[src/rtl/loop_ctrl_pkg.sv]
// loop_ctrl_pkg: shared types and defaults for the bounded-loop scheduler.
// Holds the FSM state encoding and default datapath width / reset values.
package loop_ctrl_pkg;

    typedef enum logic [1:0] {IDLE, LOAD, RUN, DONE} state_t;

    localparam int W_DEF     = 15;
    localparam int RST_X_DEF = 500;
    localparam int RST_Y_DEF = 399;

endpackage

[src/rtl/loop_ctrl_arb_rr_arb2.sv]
// rr_arb2: two-way round-robin arbiter.
// Ports:
//   req  in  2  request levels
//   ptr  in  1  favoured requester when both request
//   gnt  out 2  one-hot grant, 0 when nobody requests
//   idx  out 1  index of the granted requester
module rr_arb2 (
    input  logic [1:0] req,
    input  logic       ptr,
    output logic [1:0] gnt,
    output logic       idx
);

    always_comb begin
        idx = (&req) ? ptr : req[1];
        gnt = (|req) ? (idx ? 2'b10 : 2'b01) : 2'b00;
    end

endmodule

[src/rtl/loop_ctrl_arb.sv]
// loop_ctrl_arb: scheduler for the shared bounded-loop counter.
// Arbitrates two requesters round-robin, loads the granted limit into y,
// steps i from 0 to y on selector, pulses done at completion and flags
// breaks of the invariant !(i<y && i>=x) in a sticky violation bit.
// Ports:
//   clk, rst            clock, async active-high reset
//   selector            counter step enable in RUN
//   req[1:0]            level requests, held until their done
//   lim0, lim1          per-requester loop limits, sampled at grant
//   cfg_we, cfg_x       ceiling write, honoured only in IDLE
//   abort               cancel the active loop
//   viol_clr            clear the violation flag
//   grant, busy         one-hot owner (LOAD..DONE), state != IDLE
//   done, done_id       completion pulse and owner index
//   i, y, x             counter, active limit, ceiling
//   violation           sticky invariant-break flag
module loop_ctrl_arb
    import loop_ctrl_pkg::*;
#(
    parameter int W     = W_DEF,
    parameter int RST_X = RST_X_DEF,
    parameter int RST_Y = RST_Y_DEF
) (
    input  logic         clk,
    input  logic         rst,
    input  logic         selector,
    input  logic [1:0]   req,
    input  logic [W-1:0] lim0,
    input  logic [W-1:0] lim1,
    input  logic         cfg_we,
    input  logic [W-1:0] cfg_x,
    input  logic         abort,
    input  logic         viol_clr,
    output logic [1:0]   grant,
    output logic         busy,
    output logic         done,
    output logic         done_id,
    output logic [W-1:0] i,
    output logic [W-1:0] y,
    output logic [W-1:0] x,
    output logic         violation
);

    state_t     state, nxt;
    logic       win, rr_ptr, arb_idx, viol_set;
    logic [1:0] arb_gnt;

    rr_arb2 u_arb (
        .req (req),
        .ptr (rr_ptr),
        .gnt (arb_gnt),
        .idx (arb_idx)
    );

    always_comb begin
        nxt = state;
        case (state)
            IDLE: nxt = (|arb_gnt) ? LOAD : IDLE;
            LOAD: nxt = abort ? IDLE : RUN;
            RUN:  nxt = abort ? IDLE : (i >= y ? DONE : RUN);
            DONE: nxt = IDLE;
        endcase
    end

    // Owner is latched once at grant, so grant/done_id follow it directly.
    always_comb begin
        busy     = state != IDLE;
        grant    = busy ? (win ? 2'b10 : 2'b01) : 2'b00;
        done     = state == DONE;
        done_id  = win;
        viol_set = state == RUN && i < y && i >= x;
    end

    always_ff @(posedge clk or posedge rst) begin
        if (rst) begin
            state     <= IDLE;
            win       <= 1'b0;
            rr_ptr    <= 1'b0;
            i         <= '0;
            y         <= W'(RST_Y);
            x         <= W'(RST_X);
            violation <= 1'b0;
        end else begin
            state <= nxt;
            if (state == IDLE && |arb_gnt) begin
                win <= arb_idx;
                y   <= arb_idx ? lim1 : lim0;
                i   <= '0;
            end
            if (state == IDLE && cfg_we)
                x <= cfg_x;
            // i < y guarantees the increment never wraps, even for y = 2^W-1.
            if (state == RUN && !abort && i < y && selector)
                i <= i + 1'b1;
            if ((state == RUN && abort) || state == DONE)
                rr_ptr <= ~win;
            violation <= viol_set | (violation & ~viol_clr);
        end
    end

endmodule

[config.mk]
export PLATFORM = asap7
export DESIGN_NAME = loop_ctrl_arb
export DESIGN_NICKNAME = d
export VERILOG_FILES = /design/src/rtl/loop_ctrl_pkg.sv /design/src/rtl/loop_ctrl_arb_rr_arb2.sv /design/src/rtl/loop_ctrl_arb.sv
export SDC_FILE = /design/constraint.sdc
export NUM_CORES = 1
export LEC_CHECK = 0
export ABC_AREA = 1
export BUFFER_PORTS_ARGS = -buffer_cell BUFx2_ASAP7_75t_R
export CORE_MARGIN = 2.5
export CORE_UTILIZATION = 40
export CORNER = TC
export DETAILED_ROUTE_END_ITERATION = 12
export PLACE_DENSITY = 0.72
export SLEW_MARGIN = 30
export SYNTH_ARGS = -nofsm -noshare
export SYNTH_HDL_FRONTEND = slang
export SYNTH_SLANG_ARGS = --single-unit
[constraint.sdc]
# times in ps, capacitances in fF
create_clock -name clk -period 480 [get_ports clk]
set_clock_uncertainty 15 [all_clocks]
set_input_delay 72 -clock clk [delete_from_list [all_inputs] [get_ports clk]]
set_output_delay 72 -clock clk [all_outputs]
set_load 2 [all_outputs]
==> results_dict.tcl, run 1 <==
set metrics [dict create \
    outcome "complete, no violations" \
    netlist_area_um2 53.7 \
    ant_nets 0 \
    synthCells 413 \
    cts_num_sinks 50 \
    core_area_um2 130 \
    dieHeight_um 16.6 \
    start_util_pct 41.2 \
    cp-end-kind "flop" \
    required_ps 508 \
    finalSetupViolCount 0 \
    layout_common_cells "BUFx2, NOR2x1, INVx1" \
    peakVddDrop_uv 3220 \
    grt_max_degree 38 \
    synth_cell_type_count 29 \
    fin_nets 607 \
    wire_per_inst_um 2.00 \
    path_clk_slew_ps 30 \
    wl_m2_um 445 \
    cts_tree "built" \
    tightest_slew_ps 203 \
    route.detailed.drc 0 \
    postSynthAreaPerCell_um2 0.130 \
    routed_via_density 6.06 \
    hpwl_um 1070 \
    cp.arrival_ps 383 \
    synth_top_cells_by_area "DFFASRHQNx1, NOR2x1, NAND2x1, XOR2x2, AO21x1" \
    area_growth_pct 20.6 \
    grt_pass1_wl_um 2000 \
    dp.cells 631 \
    firstDrtPassIters 4 \
    routabilityCongestion 0.546 \
    cts_setup_buffers 0 \
    fmax_mhz 2810 \
    clkLatencyLatePin_ps 60 \
    critPathMaxFanout 7 \
    top_layer "M5" \
    root_buffer "BUFx4" \
    maxCapViolations 0 \
    grt_remaining_overflow 0 \
    cts_resized 0 \
    grt_pass1_vias 3766 \
    wl_um 1280 \
    regArea_um2 19.0 \
    rows 42 \
    yosysWarnings 1 \
    path_class "reg2reg" \
    leakagePower_uw 0.0455 \
    ys_ff_latch 50 \
    io_buffers 103 \
    htree_levels 2 \
    synth_top_cell_area_share_pct 35.3 \
    multi_input_area_um2 28.8 \
    dr_wl_m4_um 133 \
    layout_commonest_cell "BUFx2" \
    startpoint_type "flop" \
    postCtsHoldBufs 0 \
    hold_class "in2reg" \
    pre_cts_slack_ps 127 \
    tns_ps 0 \
    min_period_over_period_pct 74.1 \
    instances_no_fill 639 \
    final-max-slew-violation-count 0 \
    layout_setup_ws_ps 125 \
    die-area_um2 275 \
    fillers 718 \
    period_needed_ps 355 \
    p_per_area_nw_per_um2 9680 \
    vias 3873 \
    io_pins 104 \
    drive_above_1_share_pct 31.0 \
    yosys.area.top_type "DFFASRHQNx1" \
    rsz0062_at_grt "false" \
    drtIter0Drc 72 \
    die_x_um 16.6 \
    hold_viol 0 \
    dr_wl_m3_um 584 \
    numCtsBuffers 5 \
    seq_area_frac_synth_pct 35.3 \
    grt_use_total_pct 5.66 \
    slew_headroom_pct 36.5 \
    cts.path.max_buffers 2 \
    antenna_cells 0 \
]
-- synthesized netlist by cell type, drive strengths merged --
library cell  instances
AND2                  3
AND3                  6
AO21                 39
AOI21                15
AOI211                2
AOI22                 3
BUF                  22
DFFASRHQN            50
INV                  75
MAJ                   4
NAND2                48
NAND3                 5
NOR2                 63
NOR3                  4
OA21                  3
OAI21                25
OAI22                16
OR2                   1
OR3                   2
TIEHI                 1
XNOR2                 3
XOR2                 23
-- critical path, stage by stage, from the launching register on --
cell and delay (ps):
DFFASRHQNx1 93, NOR2x1 49, NAND3x2 31, NOR3x1 37, NAND3x2 42, INVx3 19, AOI21x1 17, OAI21x1 14
NAND2x1 17
-- power breakdown --
group / internal [uW] / switching (uW) / total [uW] / leakage, uW
combinational: 150 / 174 / 323 / 0.0361
clock: 35.6 / 40.5 / 76.1 / 0.00124
sequential: 165 / 62.0 / 227 / 0.00811
-- sequential cells by signal, indices dropped and copies added (netlist names) --
name       count
i             15
x             15
y             15
state          2
done_id        1
rr_ptr         1
violation      1
-- metrics by stage --
step | hold WS, ps | total power (uW) | utilization (%) | area [um^2]
after floorplan | 40.8 | 474 | - | 55.9
after global placement | 42.5 | 556 | 48.9 | 63.8
after detailed placement | 43.5 | 560 | 48.9 | 63.8
after CTS | 10.4 | 636 | 49.7 | 64.8
after global routing | 7.26 | 657 | 49.7 | 64.8
final | 12.2 | 627 | 49.7 | 64.8
-- final timing paths --
kind | startpoint | end | slack [ps] | cells past startpoint
setup / recovery | i[0]$_DFFE_PP0P_ | i[10]$_DFFE_PP0P_ | 125 | 8
hold / removal | cfg_x[5] | x[5]$_DFFE_PP1P_ | 12 | 2
setup reg to reg | i[0]$_DFFE_PP0P_ | i[10]$_DFFE_PP0P_ | 125 | 8
hold reg to reg | y[1]$_DFFE_PP1P_ | y[1]$_DFFE_PP1P_ | 43 | 1
max in group asynchronous | rst | violation$_DFF_PP0_ | 308 | 3
min in group asynchronous | rst | y[4]$_DFFE_PP0P_ | 35 | 2
-- layer usage --
layer  GRT usage [%]  vias to the layer above
M2              10.7                     2095
M3              10.9                      181
M6                 0                        0
M4              3.08                       81
M5              3.21                        0
M1                 -                     1516
M7                 0                        -
-- cells by family (layout without fill, tap and decap cells) --
| group | after synthesis | in the layout | synth area share, % |
|---|---|---|---|
| DFF | 50 | 50 | 35.3 |
| AOI/OAI and AO/OA | 103 | 103 | 21.4 |
| xor gates and xnor gates | 26 | 26 | 7.76 |
| buffers and inverters | 97 | 190 | 11.1 |
| other | 1 | 50 | 0.0814 |
| and+or+nand+nor | 132 | 132 | 23.4 |
| adders and majority gates | 4 | 4 | 0.977 |
-- layout make-up --
type / count / area share (%)
multi-input cells: 265 / 44.4
flip-flops and latches: 50 / 29.3
repair buffers: 107 / 12.1
inverters: 75 / 5.51
well taps: 84 / 3.78
tie cells: 50 / 3.38
clock buffers: 7 / 1.37
clock inverters: 1 / 0.135
No activity file was read; power rests on OpenSTA's default activity.
==> inputs of run 2 (changes only) <==
--- a/config.mk
+++ b/config.mk
@@ -11,7 +11,7 @@
 export CORE_UTILIZATION = 40
 export CORNER = TC
 export DETAILED_ROUTE_END_ITERATION = 12
-export PLACE_DENSITY = 0.72
+export PLACE_DENSITY = 0.74
 export SLEW_MARGIN = 30
 export SYNTH_ARGS = -nofsm -noshare
 export SYNTH_HDL_FRONTEND = slang
==> constraint.sdc (replaced) <==
# times in ps, capacitances in fF
create_clock -name clk -period 290 [get_ports clk]
set_clock_uncertainty 15 [all_clocks]
set_input_delay 43.5 -clock clk [delete_from_list [all_inputs] [get_ports clk]]
set_output_delay 43.5 -clock clk [all_outputs]
set_load 2 [all_outputs]
==> run 2 against run 1 <==
Against the previous run: the flow now finishes with violations (negative setup slack); final cell count rose by 15%; sequential share of layout area down 3.3 points; final area increased by 13%; first-iteration DRC count shrank 50%; power increased by 78%; critical path depth stayed put; sequential power up 55%; utilization is 6.3 points higher; worst hold slack worse by 12 ps; largest power group unchanged; highest routed layer unchanged.
==> results_dict.tcl, run 2 (same netlist as run 1, synthesis figures left out) <==
set metrics [dict create \
    p_clk_share_pct 9.6 \
    cp.arrival_ps 319 \
    slowest_stage "DFFASRHQNx1" \
    routabilityCongestion 0.567 \
    io_pins 104 \
    path_clk_slew_ps 28 \
    firstDrtPassIters 4 \
    dr_wl_m4_um 159 \
    p_per_area_nw_per_um2 15300 \
    holdWs_ps 0.231 \
    slowest_delay_ps 79 \
    cts.path.max_buffers 2 \
    dr_wl_m3_um 665 \
    wl_um 1350 \
    grt_max_degree 32 \
    layout_commonest_cell "BUFx2" \
    wire_per_inst_um 1.84 \
    routed_via_density 5.87 \
    core_area_um2 130 \
    critPathMaxFanout 14 \
    grt_pass1_wl_um 2120 \
    maxCapViolations 0 \
    die-area_um2 275 \
    cp-end-kind "flop" \
    clkLatencyLatePin_ps 59 \
    hold_viol 0 \
    power_uw 1110 \
    htree_levels 2 \
    tns_ps -6.25 \
    p_sw_share_pct 42.9 \
    path_class "reg2reg" \
    grt_pass1_vias 4216 \
    antenna_cells 0 \
    largestRegisters "i (15), x (15), y (15)" \
    grt_use_total_pct 5.97 \
    min_period_over_period_pct 101 \
    ant_nets 0 \
    layout_common_cells "BUFx2, NOR2x1, INVx1" \
    rsz0062_at_grt "true" \
    period_needed_ps 293 \
    slew_headroom_pct 67.1 \
    power.switching_uw 478 \
    outcome "finished, violations left" \
    critPathBufInv 1 \
    violations "negative setup slack" \
    io_buffers 103 \
    grt_remaining_overflow 0 \
    layout_setup_ws_ps -2.77 \
    vias 4296 \
    root_buffer "BUFx4" \
    dp.cells 679 \
    instances_no_fill 732 \
    required_ps 316 \
    drtIter0Drc 36 \
    seqPwrFrac_pct 31.6 \
    peakVddDrop_uv 4830 \
    leakagePower_uw 0.0582 \
    fin_nets 702 \
    wl_m2_um 443 \
    area_growth_pct 36.0 \
    rows 42 \
    cpLargestDelayFamily "flip-flops" \
    hold_class "in2reg" \
    final-max-slew-violation-count 0 \
    numCtsBuffers 5 \
    tightest_slew_ps 105 \
    p_int_uw 636 \
    fmax_mhz 3420 \
    cpMostUsedCell "OAI21x1" \
    die_x_um 16.6 \
    combPwrFrac_pct 58.8 \
    route.detailed.drc 0 \
    startpoint_type "flop" \
    drive_above_1_share_pct 41.8 \
    cts_num_sinks 50 \
    hpwl_um 1140 \
    finalSetupViolCount 6 \
    cts_tree "built" \
    start_util_pct 41.2 \
    dieHeight_um 16.6 \
    cp_cell_sequence "XOR2x2 > NOR2x2 > AOI21x1 > OAI21x1 > AOI211x1 > BUFx6f > OAI21x1 > NAND2x1" \
    final_core_util_pct 56.0 \
]
-- run 2: changes by cell type in the layout (fill, tap and decap cells not counted), sizes merged --
cell,delta
BUF,+94
INV,-1
-- run 2: stage by stage --
step / setup WS, ps / instance area, um^2
floorplan: -25.6 / 56.1
global placement: -4.23 / 68.7
detailed placement: -5.71 / 68.7
CTS: -1.09 / 72.7
global route: -13.5 / 73.0
finish: -2.77 / 73.0
-- run 2: timing repair --
item                                    4_1_cts  5_1_grt
gates resized for setup                       1        3
setup buffers                                 2        2
endpoints found under the setup margin       16       23
hold endpoints to repair                     42        1
hold buffers                                 42        1
pin swaps                                     0        3
cloned                                        0        0
-- run 2: area by class of cell --
class	count	area [um^2]
sequential	50	19.0
timing repair buffer	202	16.0
clock buffer	6	0.685
tap	84	2.45
tie	50	2.19
inverter	75	3.62
multi-input combinational	265	29.2
fill	684	57.4
-- run 2: worst paths after layout --
path,start,endpoint,slack [ps],depth (start not counted)
worst min-delay path,lim0[6],y[6]$_DFFE_PP0P_,0.2,4
min in group asynchronous,rst,y[6]$_DFFE_PP0P_,5,3
worst min register to register,y[2]$_DFFE_PP1P_,y[2]$_DFFE_PP1P_,43,1
max in group asynchronous,rst,x[8]$_DFFE_PP1P_,167,4
worst max-delay path,y[14]$_DFFE_PP0P_,i[11]$_DFFE_PP0P_,-3,8
worst max register to register,y[14]$_DFFE_PP0P_,i[11]$_DFFE_PP0P_,-3,8
-- run 2: layer usage --
metal	track usage, %	part of all wire, %
M2	11.0	33
M3	12.4	49
M4	3.19	12
M5	2.46	6.0
M6	0	0
M7	0	0
-- run 2: worst register-to-register path: stages, from the launching register on --
cell,delay [ps]
DFFASRHQNx1,79
XOR2x2,47
NOR2x2,16
AOI21x1,16
OAI21x1,18
AOI211x1,20
BUFx6f,29
OAI21x1,20
NAND2x1,15
-- run 2: power by group through the flow --
stage | Sequential, uW | Combinational, uW | Clock, uW
2_1_floorplan | 364 | 424 | 0
4_1_cts | 352 | 662 | 108
5_1_grt | 358 | 691 | 113
6_report | 352 | 655 | 108
3_3_place_gp | 356 | 616 | 0
3_5_place_dp | 357 | 624 | 0
